$ cat src/rtl/fetch_pkg.sv
// Shared definitions for the instruction-fetch stage: entry layout, NOP and default vectors.
package fetch_pkg;

  localparam int unsigned EntryPcW    = 32;
  localparam int unsigned EntryInstrW = 16;

  localparam logic [EntryInstrW-1:0] NopInstr         = '0;
  localparam logic [EntryPcW-1:0]    DefaultResetPc   = 32'h20;
  localparam logic [EntryPcW-1:0]    DefaultIntVector = 32'h0;

  typedef struct packed {
    logic [EntryPcW-1:0]    pc;
    logic [EntryInstrW-1:0] instr;
  } fetch_entry_t;

endpackage

$ cat src/rtl/fetch_fifo.sv
// Circular prefetch buffer of {pc, instr} entries with synchronous flush.
module fetch_fifo
  import fetch_pkg::*;
#(
  parameter int unsigned DEPTH = 4
) (
  input  logic                     clk,
  input  logic                     rst,
  input  logic                     flush,
  input  logic                     push,
  input  fetch_entry_t             wdata,
  input  logic                     pop,
  output fetch_entry_t             rdata,
  output logic                     empty,
  output logic [$clog2(DEPTH):0]   count
);

  localparam int unsigned PtrW = $clog2(DEPTH);

  fetch_entry_t    mem_q [DEPTH];
  logic [PtrW-1:0] wptr_q, rptr_q;
  logic [PtrW:0]   count_q;
  logic            full;
  logic            do_pop;

  assign empty  = (count_q == '0);
  assign full   = (count_q == (PtrW + 1)'(DEPTH));
  assign do_pop = pop && !empty;
  assign rdata  = mem_q[rptr_q];
  assign count  = count_q;

  // Flush wins over a same-cycle push or pop; pointers wrap since DEPTH is a power of two.
  always_ff @(posedge clk or posedge rst) begin
    if (rst) begin
      wptr_q  <= '0;
      rptr_q  <= '0;
      count_q <= '0;
    end else if (flush) begin
      wptr_q  <= '0;
      rptr_q  <= '0;
      count_q <= '0;
    end else begin
      if (push)   wptr_q <= wptr_q + 1'b1;
      if (do_pop) rptr_q <= rptr_q + 1'b1;
      case ({push, do_pop})
        2'b10:   count_q <= count_q + 1'b1;
        2'b01:   count_q <= count_q - 1'b1;
        default: count_q <= count_q;
      endcase
    end
  end

  always_ff @(posedge clk) begin
    if (push) mem_q[wptr_q] <= wdata;
  end

  // Issue credit includes the in-flight read, so a push into a full buffer is a logic bug.
  always_ff @(posedge clk) begin
    if (!rst) begin
      assert (!(push && full && !flush))
        else $error("fetch_fifo: enqueue into full queue");
    end
  end

endmodule

$ cat src/rtl/fetch_queue.sv
// Instruction-fetch stage: fetch PC, redirect priority, issue credit and prefetch queue.
module fetch_queue
  import fetch_pkg::*;
#(
  parameter int unsigned       ADDR_W     = EntryPcW,
  parameter int unsigned       INSTR_W    = EntryInstrW,
  parameter int unsigned       MEM_ADDR_W = 20,
  parameter int unsigned       DEPTH      = 4,
  parameter logic [ADDR_W-1:0] RESET_PC   = DefaultResetPc,
  parameter logic [ADDR_W-1:0] INT_VECTOR = DefaultIntVector
) (
  input  logic                  clk,
  input  logic                  rst,
  output logic                  imem_req,
  output logic [MEM_ADDR_W-1:0] imem_addr,
  input  logic [INSTR_W-1:0]    imem_data,
  input  logic                  redirect_valid,
  input  logic [ADDR_W-1:0]     redirect_addr,
  input  logic                  interrupt,
  input  logic                  pc_low_load,
  input  logic                  pc_high_load,
  input  logic [15:0]           pop_data,
  output logic                  out_valid,
  input  logic                  out_ready,
  output logic [INSTR_W-1:0]    out_instr,
  output logic [ADDR_W-1:0]     out_pc
);

  localparam int unsigned CntW = $clog2(DEPTH) + 1;

  logic [ADDR_W-1:0] fetch_pc_q, fetch_pc_d, inflight_pc_q;
  logic              inflight_q, kill_q;
  logic              redirect, issue, pop, push, empty;
  logic [CntW-1:0]   count;
  fetch_entry_t      wr_entry, head;

  assign redirect = interrupt | redirect_valid | pc_low_load | pc_high_load;
  assign pop      = out_valid && out_ready;

  // A head popped this cycle frees its slot before the new read can return.
  assign issue = !redirect &&
                 (int'(count) - int'(pop) + int'(inflight_q) + 1 <= int'(DEPTH));

  assign imem_req  = issue;
  assign imem_addr = fetch_pc_q[MEM_ADDR_W-1:0];

  always_comb begin
    fetch_pc_d = fetch_pc_q;
    if (interrupt) begin
      fetch_pc_d = INT_VECTOR;
    end else if (redirect_valid) begin
      fetch_pc_d = redirect_addr;
    end else if (pc_low_load || pc_high_load) begin
      if (pc_low_load)  fetch_pc_d[15:0]  = pop_data;
      if (pc_high_load) fetch_pc_d[31:16] = pop_data;
    end else if (issue) begin
      fetch_pc_d = fetch_pc_q + 1'b1;
    end
  end

  always_ff @(posedge clk or posedge rst) begin
    if (rst) begin
      fetch_pc_q    <= RESET_PC;
      inflight_q    <= 1'b0;
      inflight_pc_q <= '0;
      kill_q        <= 1'b0;
    end else begin
      fetch_pc_q <= fetch_pc_d;
      inflight_q <= issue;
      kill_q     <= redirect;
      if (issue) inflight_pc_q <= fetch_pc_q;
    end
  end

  assign push           = inflight_q && !kill_q;
  assign wr_entry.pc    = inflight_pc_q;
  assign wr_entry.instr = imem_data;

  fetch_fifo #(
    .DEPTH (DEPTH)
  ) u_fifo (
    .clk   (clk),
    .rst   (rst),
    .flush (redirect),
    .push  (push),
    .wdata (wr_entry),
    .pop   (pop),
    .rdata (head),
    .empty (empty),
    .count (count)
  );

  assign out_valid = !empty;
  assign out_pc    = out_valid ? head.pc    : '0;
  assign out_instr = out_valid ? head.instr : NopInstr;

endmodule

$ cat config.mk
export PLATFORM = asap7
export DESIGN_NAME = fetch_queue
export DESIGN_NICKNAME = d
export VERILOG_FILES = /design/src/rtl/fetch_pkg.sv /design/src/rtl/fetch_fifo.sv /design/src/rtl/fetch_queue.sv
export SDC_FILE = /design/constraint.sdc
export NUM_CORES = 1
export LEC_CHECK = 0
export ABC_AREA = 0
export BUFFER_PORTS_ARGS = -buffer_cell BUFx4_ASAP7_75t_R
export CAP_MARGIN = 40
export CORE_MARGIN = 0.75
export CORE_UTILIZATION = 66
export CORNER = BC
export CTS_BUF_LIST = BUFx4_ASAP7_75t_R
export DETAILED_ROUTE_END_ITERATION = 16
export PLACE_DENSITY = 0.89
export SYNTH_ARGS = -nofsm -noshare
export SYNTH_HDL_FRONTEND = slang
export SYNTH_HIERARCHICAL = 1
export SYNTH_MINIMUM_KEEP_SIZE = 0
export SYNTH_SLANG_ARGS = --single-unit
export TNS_END_PERCENT = 5
$ cat constraint.sdc
# times in ps, capacitances in fF
create_clock -name clk -period 555 [get_ports clk]
set_clock_uncertainty 15 [all_clocks]
set_input_delay 27.75 -clock clk [delete_from_list [all_inputs] [get_ports clk]]
set_output_delay 27.75 -clock clk [all_outputs]
set_load 2 [all_outputs]
==> run summary, run 1 <==
Async S/R FF share, synth: 27.55%
Fin nets: 1984
Synth top area share: 28.09%
Area of the mapped netlist: 199.3 sq um
Via Count: 14.78k
Max_slew headroom: 42.47%
Tot GR Track Use: 13.39%
Cell repeated most along the worst path: INVx1
Top delay family on crit path: compound AO/OA/AOI/OAI gates
Ranking of synthesized cells by area: DFFHQNx1 (28%), AO21x1 (15%), DFFASRHQNx1 (14%)
Global-route wire length before repair: 6479 um
Post-synthesis sequential area ratio: 41.98%
Post-Synthesis Mean Instance Area: 0.1256 sq um
Crit-path cells: NAND3x2 -> INVx4 -> INVx1 -> AO21x1 -> AO22x1 -> NAND2x1 -> INVx1 -> BUFx4
Fin crit period: 443.3 ps
WP data arrival: 401 ps
Synth cell types: 43
CTS Buffer Depth: 3
Largest net degree at the start of global routing: 81
Final hold vios: 0
RSZ-0062 raised after global routing: no
Ys flop type: DFFHQNx1
Slowest stage cell, crit path: AO22x1
RePlAce Congestion: 0.5631
Core area: 299.5 sq um
Clock root buffer: BUFx4
WP buf/inv: 4
Area growth, synth to finish: 16.86%
Slowest stage delay, CP: 77 ps
Status: finished, final reports clean
Vias in the first global route: 13.61k
Clock transition at path regs: 14 ps
IO buf count: 140
Post-Synthesis Cells: 1587
Die ar.: 356.3 sq um
Rows: 64
Antenna violation net count after detailed routing: 0
Final Core Density: 77.75%
WHS Path Cells: 5
# H-tree levels: 2
Synth area leader: DFFHQNx1
Worst vdd ir: 0.002005 V
PwrDens: 6817 nW/um^2
Die Y: 18.88 um
Slew Viols, Final: 0
Final setup violation count: 0
Detailed placement HPWL: 2419 um
Max Clk Rate: 2256 MHz
Post-Route WL: 4000 um
I/O pin count: 141
Slew @ Worst Pin: 184.1 ps
Clk Latency, worst-skew pair: 70 ps
DR DRC count: 0
Worst Hold Class: in2reg
Detailed Routing Iterations Pass 1: 4
DR iter-0 viols: 424
Cells on worst reg2reg path: 8
CP required: 512 ps
CP endpoint kind: output port
Count of state elements after synthesis: 265
# diodes: 0
Static Leak: 0.1425 uW
Final TNS setup: 0 ps
Die Span X: 18.88 um
Commonest non-fill, non-tap cells in the layout: AO21x1 (345), NOR2x1 (249), BUFx4 (209)
Stages on the worst setup path: 8
TritonCTS clock tree: done
Max-cap viol count: 0
Share of cells above drive strength 1: 33.61%
Vias per inst: 7.127
Commonest non-fill, non-tap cell in the layout: AO21x1
Worst-path maximum fanout: 33
Tcrit/Tclk final: 79.88%
Avg WL per Cell: 1.929 um
Total gr overflow: 0
Launching element type of the critical path: flop
Synth Warn #: 33
CTS buffer count: 44
Clk sinks: 265
Initial Utilization: 66.54%
Crit Path Class: reg2out
-- kinds of logic after synthesis --
| group | share of synthesized area [%] |
|---|---|
| XOR/XNOR | 1.558 |
| AO/OA/AOI/OAI | 25.47 |
| AND/OR/NAND/NOR | 20.84 |
| adder cells (fa/ha/maj) | 0.1024 |
| other | 0.04389 |
| buffers and inverters | 10.02 |
| flip-flops | 41.98 |
-- state kept, by name (all words and copies together) (netlist names) --
| register | count |
|---|---|
| u_fifo/mem_q | 192 |
| fetch_pc_q | 32 |
| inflight_pc_q | 32 |
| u_fifo/count | 3 |
| u_fifo/rptr_q | 2 |
| u_fifo/wptr_q | 2 |
| inflight_q | 1 |
| kill_q | 1 |
-- worst min-delay path, cell delays in order --
cell and delay [ps]:
BUFx2 10, BUFx2 12, BUFx4 17, BUFx2 16, AO21x1 15
-- worst paths after layout --
path / to / start / slack (ps)
min in group asynchronous: u_fifo/count[2] / rst / 14
worst min-delay path: u_fifo/mem_q[3][2] / imem_data[2] / 2
worst max-delay path: imem_req / u_fifo/count[2] / 112
max in group asynchronous: fetch_pc_q[19] / rst / 444
worst max register to register: inflight_pc_q[18] / u_fifo/count[2] / 171
worst min register to register: inflight_pc_q[25] / inflight_pc_q[25] / 27
-- report_power, final --
group	internal [uW]	switching (uW)	leakage (uW)
Clock	298	261	0.00558
Combinational	145	121	0.102
Sequential	735	27.9	0.0350
Total	1180	410	0.142
-- Yosys cell counts, drive strengths merged (5+ instances only) --
library cell  number
AO21             355
NOR2             249
DFFHQN           192
INV              182
BUF              135
DFFASRHQN         73
AND2              66
OA211             60
NAND2             57
OA21              54
AND3              27
OR3               20
XNOR2             18
OR4               14
OAI21             13
OR2               13
AO32              12
AO221              9
OR5                7
AOI21              6
NOR3               5
-- metrics by stage --
step	setup slack, ps	area [sq um]	instances	power, uW	hold slack (ps)
final	111.7	232.9	2074	1588	2.127
after global routing	95.72	232.9	2074	1626	0.02252
after CTS	113.0	232.2	2070	1584	0.02750
after detailed placement	183.0	211.0	1805	1016	26.29
after global placement	189.9	209.6	1800	1012	26.12
after floorplan	249.6	202.4	1658	970.1	10.19
-- timing repair --
action                    CTS  global route
setup buffers               0             0
gates resized for setup     0             0
hold buffers              185             2
hold endpoints to repair  126             5
-- routing by layer --
layer	vias up	track usage, %	wire (um)
M4	127	3.214	498
M2	7760	30.57	1357
M7	-	0	0
M6	0	0	0
M5	0	2.583	99
M1	5786	-	-
M3	1108	28.61	2045
-- layout make-up --
cell class / count / area (sq um)
Multi-Input combinational cell: 1003 / 95.64
Clock buffer: 69 / 7.042
Tie cell: 73 / 3.193
Clock inverter: 11 / 0.6124
Inverter: 182 / 8.019
Timing Repair Buffer: 343 / 30.98
Tap cell: 128 / 3.732
Fill cell: 1314 / 66.65
Sequential cell: 265 / 83.66
Note: power is estimated with default switching activity, not from simulation.
==> run 2, diff against run 1 <==
--- a/config.mk
+++ b/config.mk
@@ -9,11 +9,11 @@
 export BUFFER_PORTS_ARGS = -buffer_cell BUFx4_ASAP7_75t_R
 export CAP_MARGIN = 40
 export CORE_MARGIN = 0.75
-export CORE_UTILIZATION = 66
+export CORE_UTILIZATION = 62
 export CORNER = BC
 export CTS_BUF_LIST = BUFx4_ASAP7_75t_R
 export DETAILED_ROUTE_END_ITERATION = 16
-export PLACE_DENSITY = 0.89
+export PLACE_DENSITY = 0.84
 export SYNTH_ARGS = -nofsm -noshare
 export SYNTH_HDL_FRONTEND = slang
 export SYNTH_HIERARCHICAL = 1
==> constraint.sdc (replaced) <==
# times in ps, capacitances in fF
create_clock -name clk -period 420 [get_ports clk]
set_clock_uncertainty 15 [all_clocks]
set_input_delay 21 -clock clk [delete_from_list [all_inputs] [get_ports clk]]
set_output_delay 21 -clock clk [all_outputs]
set_load 2 [all_outputs]
==> run 2 against run 1 <==
  * Hold slack better by 1.8 ps
  * Sequential power grew 32%
  * Via count is 1.3% higher
  * Sequential share of layout area is 0.25 points lower
  * Setup slack worse by 72 ps
  * Global-route usage down 0.12 points
  * Combinational power is 36% higher
  * First-iteration DRC count fell by 9.9%
  * Final area grew 0.71%
  * Critical path type unchanged
  * Register-to-register slack lost 79 ps
  * Critical endpoint unchanged
==> run summary, run 2 (synthesis results as in run 1) <==
Status: finished, final reports clean
Post CTS Setup Buffer Count: 0 (unchanged)
PwrDens: 8790 nW/um^2 (+29%)
Area growth, synth to finish: 17.69%
Detailed Routing Iterations Pass 1: 4 (unchanged)
Die Y: 19.43 um (+2.9%)
Slew @ Worst Pin: 181.3 ps (-2.772 ps)
Share of cells above drive strength 1: 34.91% (+1.3 points)
Clock root buffer: BUFx4
Worst vdd ir: 0.002795 V (+39%)
Commonest non-fill, non-tap cell in the layout: AO21x1
Launching element type of the critical path: flop
Antenna violation net count after detailed routing: 0 (unchanged)
Initial Utilization: 62.57% (-4.0 points)
Largest reg by FF count: u_fifo/mem_q
Vias in the first global route: 14.24k (+4.6%)
Largest net degree at the start of global routing: 103 (+27%)
Via Count: 14.98k (+1.3%)
Top sig layer: M5
Max Clk Rate: 2630 MHz
Tcrit/Tclk final: 90.54%
Regs by FF count: u_fifo/mem_q (192), fetch_pc_q (32), inflight_pc_q (32)
CTS buffer count: 44 (unchanged)
Fin crit period: 380.3 ps
Clock transition at path regs: 14 ps (about the same)
Max-cap viol count: 0 (unchanged)
Slew Viols, Final: 0 (unchanged)
# diodes: 0 (unchanged)
Max FFs per register: 192 (unchanged)
RePlAce Congestion: 0.5422 (-3.7%)
Static Leak: 0.1421 uW (-0.27%)
CP required: 384 ps (-128 ps)
Die Span X: 19.43 um (+2.9%)
TritonCTS clock tree: done
Final setup violation count: 0 (unchanged)
IO buf count: 140 (unchanged)
WL M2: 1467 um (+8.1%)
Clk sinks: 265 (unchanged)
Final hold vios: 0 (unchanged)
Avg WL per Cell: 1.964 um (+1.8%)
WL M4: 435 um (-13%)
Vias per inst: 7.066 (-0.86%)
Worst Hold Class: in2reg
Die ar.: 377.4 sq um (+5.9%)
Fin nets: 2033 (+2.5%)
DR DRC count: 0 (unchanged)
Max_slew headroom: 43.34% (+0.87 points)
Core area: 318.5 sq um (+6.3%)
Post-Route WL: 4163 um (+4.1%)
RSZ-0062 raised after global routing: no
Global-route wire length before repair: 6749 um (+4.2%)
M3 wire len: 2142 um (+4.7%)
Detailed placement HPWL: 2478 um (+2.5%)
WP data arrival: 344 ps (-56 ps)
Clk Latency, worst-skew pair: 71 ps (about the same)
I/O pin count: 141 (unchanged)
Rows: 66 (+3.1%)
Commonest non-fill, non-tap cells in the layout: AO21x1 (345), NOR2x1 (249), BUFx2 (235)
Cell Count, Final, Fillers Out: 2120 (+2.2%)
# H-tree levels: 2 (unchanged)
Worst-path maximum fanout: 33 (unchanged)
DR iter-0 viols: 382 (-9.9%)
CTS Buffer Depth: 3 (unchanged)
CP endpoint kind: output port
Final TNS setup: 0 ps (unchanged)
Tot GR Track Use: 13.27% (-0.12 points)
Total gr overflow: 0 (unchanged)
Placed cells: 1812 (+0.39%)
Crit Path Class: reg2out
==> run 2: path summary, 6_finish.rpt <==
check,startpoint,to,slack (ps),cells past startpoint
max in group asynchronous,rst,inflight_pc_q[16],297,7
worst min-delay path,pc_low_load,inflight_pc_q[7],4,5
worst min register to register,inflight_pc_q[30],inflight_pc_q[30],28,1
min in group asynchronous,rst,u_fifo/count[1],5,7
worst max-delay path,u_fifo/count[2],imem_req,40,9
worst max register to register,u_fifo/count[2],inflight_pc_q[16],92,9
==> run 2: final cells by class <==
| class | instances | area, sq um |
|---|---|---|
| Multi-Input combinational cell | 1003 | 95.64 |
| Fill cell | 1519 | 83.97 |
| Sequential cell | 265 | 83.66 |
| Timing Repair Buffer | 392 | 33.32 |
| Inverter | 182 | 8.019 |
| Clock buffer | 61 | 6.226 |
| Tap cell | 132 | 3.849 |
| Tie cell | 73 | 3.193 |
| Clock inverter | 12 | 0.6415 |
==> run 2: layer usage <==
metal	track usage [%]	vias up
M5	2.597	0
M1	-	5877
M3	29.32	1025
M2	29.45	7941
M7	0	-
M6	0	0
M4	2.807	136
==> run 2: power by group <==
group | leakage (uW) | total [uW] | internal [uW] | switching, uW
Sequential | 0.0350 | 1010 | 972 | 37.3
Combinational | 0.102 | 363 | 199 | 164
Clock | 0.00497 | 689 | 350 | 340
==> run 2: critical path, cell delays in order (launching register included) <==
cell	delay, ps
DFFASRHQNx1	60
NAND3x2	15
INVx4	10
INVx1	13
AO21x1	27
AO22x1	24
BUFx3	31
NAND2x1	47
INVx1	18
BUFx4	25
==> run 2: stage by stage <==
stage	instance area (sq um)	util (%)	hold slack (ps)	setup slack, ps	power (uW)
2_1_floorplan	202.4	-	3.443	114.6	1282
3_3_place_gp	210.6	66.10	22.84	105.3	1338
3_5_place_dp	210.6	66.10	22.73	102.6	1342
4_1_cts	234.5	73.64	0.1088	41.07	2055
5_1_grt	234.5	73.64	1.249	25.75	2112
6_report	234.5	73.64	3.904	39.72	2062
==> run 2: timing repair <==
item                                   in CTS  in global routing
endpoints found under the hold margin     134                  0
resized for setup                           0                  0
hold buffers                              235                  0
==> run 3, diff against run 2 <==
==> constraint.sdc (replaced) <==
# times in ps, capacitances in fF
create_clock -name clk -period 386 [get_ports clk]
set_clock_uncertainty 15 [all_clocks]
set_input_delay 19.3 -clock clk [delete_from_list [all_inputs] [get_ports clk]]
set_output_delay 19.3 -clock clk [all_outputs]
set_load 2 [all_outputs]
==> run 3 against run 2 <==
  * Via count shrank 1.1%
  * Clock-buffer cell count grew 4
  * Sequential share of layout area shrank 0.28 points
  * Sequential power grew 9%
  * Power grew 10%
  * Final area grew 0.78%
  * Combinational power grew 9.9%
  * Utilization grew 0.58 points
  * Final cell count grew 0.71%
  * Wire length shrank 0.19%
==> run summary, run 3 (synthesis results as in run 1) <==
Status: finished, final reports clean
I/O pin count: 141 (unchanged)
Worst reg2reg path startpoint: u_fifo/count[2]
# diodes: 0 (unchanged)
Commonest non-fill, non-tap cells in the layout: AO21x1 (345), NOR2x1 (249), BUFx2 (241)
Top delay family on crit path: buffers and inverters
Post-Route WL: 4155 um (-0.19%)
DR iter-0 viols: 347 (-9.2%)
Sw frac: 26.13% (-0.10 points)
Post-route cell area: 236.4 sq um (+0.78%)
WP buf/inv: 5 (unchanged)
CTS Buffer Depth: 3 (unchanged)
Worst vdd ir: 0.002950 V (+5.6%)
WL M4: 449 um (+3.2%)
Commonest non-fill, non-tap cell in the layout: AO21x1
Clk Latency, worst-skew pair: 71 ps (about the same)
Area growth, synth to finish: 18.61%
Crit-path cells: NAND3x2 -> INVx4 -> INVx1 -> BUFx3 -> AO21x1 -> AO22x1 -> NAND2x1 -> INVx1 -> BUFx4
Cell repeated most along the worst path: INVx1
WP data arrival: 329 ps (-15 ps)
DR DRC count: 0 (unchanged)
Die ar.: 377.4 sq um (unchanged)
Worst-path maximum fanout: 20 (-39%)
Fin nets: 2045 (+0.59%)
Final TNS setup: 0 ps (unchanged)
Via Count: 14.81k (-1.1%)
Global-route wire length before repair: 6672 um (-1.1%)
Antenna violation net count after detailed routing: 0 (unchanged)
Die Y: 19.43 um (unchanged)
RSZ-0062 raised after global routing: no
Total gr overflow: 0 (unchanged)
CTS buffer count: 45 (+2.3%)
Worst Hold Class: in2reg
Static Leak: 0.1445 uW (+1.7%)
Initial Utilization: 62.57% (unchanged)
Rows: 66 (unchanged)
Clock root buffer: BUFx4
Pre-CTS setup slack: 73.71 ps (-28.84 ps)
Vias per inst: 6.935 (-1.8%)
Die Span X: 19.43 um (unchanged)
Core area: 318.5 sq um (unchanged)
Combinational power share: 17.5% (about the same)
CP endpoint kind: output port
Avg WL per Cell: 1.946 um (-0.89%)
Regs by FF count: u_fifo/mem_q (192), fetch_pc_q (32), inflight_pc_q (32)
Clk network pwr share: 34.3% (+0.9 points)
Max_slew headroom: 53.09% (+9.7 points)
Final hold vios: 0 (unchanged)
Crit Path Class: reg2out
Max FFs per register: 192 (unchanged)
Tcrit/Tclk final: 94.23%
Clock transition at path regs: 15 ps (about the same)
Sequential power share: 48.2% (-0.7 points)
Largest reg by FF count: u_fifo/mem_q
M3 wire len: 2056 um (-4.0%)
Psw: 595.2 uW (+10%)
Critical Path Source: u_fifo/count[2]
PwrDens: 9634 nW/um^2 (+9.6%)
Share of cells above drive strength 1: 35.45% (+0.54 points)
Hold Startpoint: imem_data[8]
Reg2Reg Setup Slack: 44 ps (-48 ps)
Area after DPL: 211.3 sq um (+0.33%)
Slowest stage delay, CP: 59 ps (about the same)
Slew @ Worst Pin: 150.1 ps (-31.19 ps)
Fin crit period: 363.7 ps
Final Worst Setup Slack: 22.26 ps (-17.46 ps)
Max-cap viol count: 0 (unchanged)
IO buf count: 140 (unchanged)
Final Core Density: 74.22% (+0.58 points)
# H-tree levels: 2 (unchanged)
TritonCTS clock tree: done
Vias in the first global route: 14.01k (-1.6%)
CP required: 352 ps (-32 ps)
Largest net degree at the start of global routing: 77 (-25%)
Final setup violation count: 0 (unchanged)
Max Clk Rate: 2749 MHz
Slowest stage cell, crit path: DFFASRHQNx1
Detailed Routing Iterations Pass 1: 4 (unchanged)
Tot GR Track Use: 13.10% (-0.17 points)
Post-CTS sizing: 0 (unchanged)
Detailed placement HPWL: 2473 um (-0.19%)
RePlAce Congestion: 0.5467 (+0.83%)
Clk sinks: 265 (unchanged)
P_int: 1682 uW (+11%)
Launching element type of the critical path: flop
WL M2: 1462 um (-0.34%)
Slew Viols, Final: 0 (unchanged)
==> run 3: cell types whose count changed in the layout (fill, tap and decap cells not counted) <==
cell and delta:
BUFx2 +6, BUFx4 +4, BUFx6f -2, BUFx12f +1
BUFx3 +4, INVx3 +1, BUFx16f +2, INVx1 -1
==> run 3: path summary, 6_finish.rpt <==
kind                                      end  cells past startpoint
min in group asynchronous    u_fifo/rptr_q[0]                      7
setup reg to reg               fetch_pc_q[19]                     10
max in group asynchronous   inflight_pc_q[14]                      7
setup / recovery                     imem_req                      9
hold reg to reg             inflight_pc_q[30]                      1
hold / removal             u_fifo/mem_q[1][8]                      6
==> run 3: worst register-to-register path, stage by stage, from the launching register on <==
cell         delay, ps
DFFASRHQNx1         60
NAND3x2             23
INVx4               10
INVx1               10
BUFx3               26
AO31x2              27
AO221x1             75
AND3x1              40
BUFx2               14
AO221x2             15
BUFx2               14
==> run 3: layout make-up <==
type | count | area [sq um]
clock buffers | 65 | 6.634
clock inverters | 12 | 0.6707
fillers | 1456 | 82.13
inverters | 182 | 8.019
multi-input cells | 1003 | 95.64
flip-flops and latches | 265 | 83.66
well taps | 132 | 3.849
tie cells | 73 | 3.193
repair buffers | 403 | 34.72
==> run 3: power groups by stage <==
| stage | registers, uW | logic, uW | clock network [uW] |
|---|---|---|---|
| floorplan | 1120 | 272 | 0 |
| global placement | 1130 | 328 | 0 |
| detailed placement | 1130 | 332 | 0 |
| CTS | 1100 | 390 | 783 |
| global route | 1100 | 416 | 819 |
| finish | 1100 | 399 | 781 |
==> run 3: routing by layer <==
metal  global-route usage [%]  vias to the layer above  part of all wire [%]
M1                          -                     5905                     -
M4                      3.155                      164                    11
M3                      27.54                     1027                    49
M7                          0                        -                     0
M6                          0                        0                     0
M5                      4.050                        0                   4.5
M2                      29.10                     7711                    35
==> run 3: through the flow <==
stage	instances	power, uW	hold slack [ps]
floorplan	1658	1395	1.743
global placement	1814	1455	20.91
detailed placement	1816	1460	21.42
CTS	2134	2270	0.4267
global route	2135	2335	1.021
finish	2135	2277	3.811
==> run 3: timing repair <==
| action | CTS | global route |
|---|---|---|
| setup buffers | 0 | 0 |
| hold buffers | 241 | 0 |
| setup endpoints to repair | 0 | 0 |
| hold endpoints to repair | 154 | 0 |
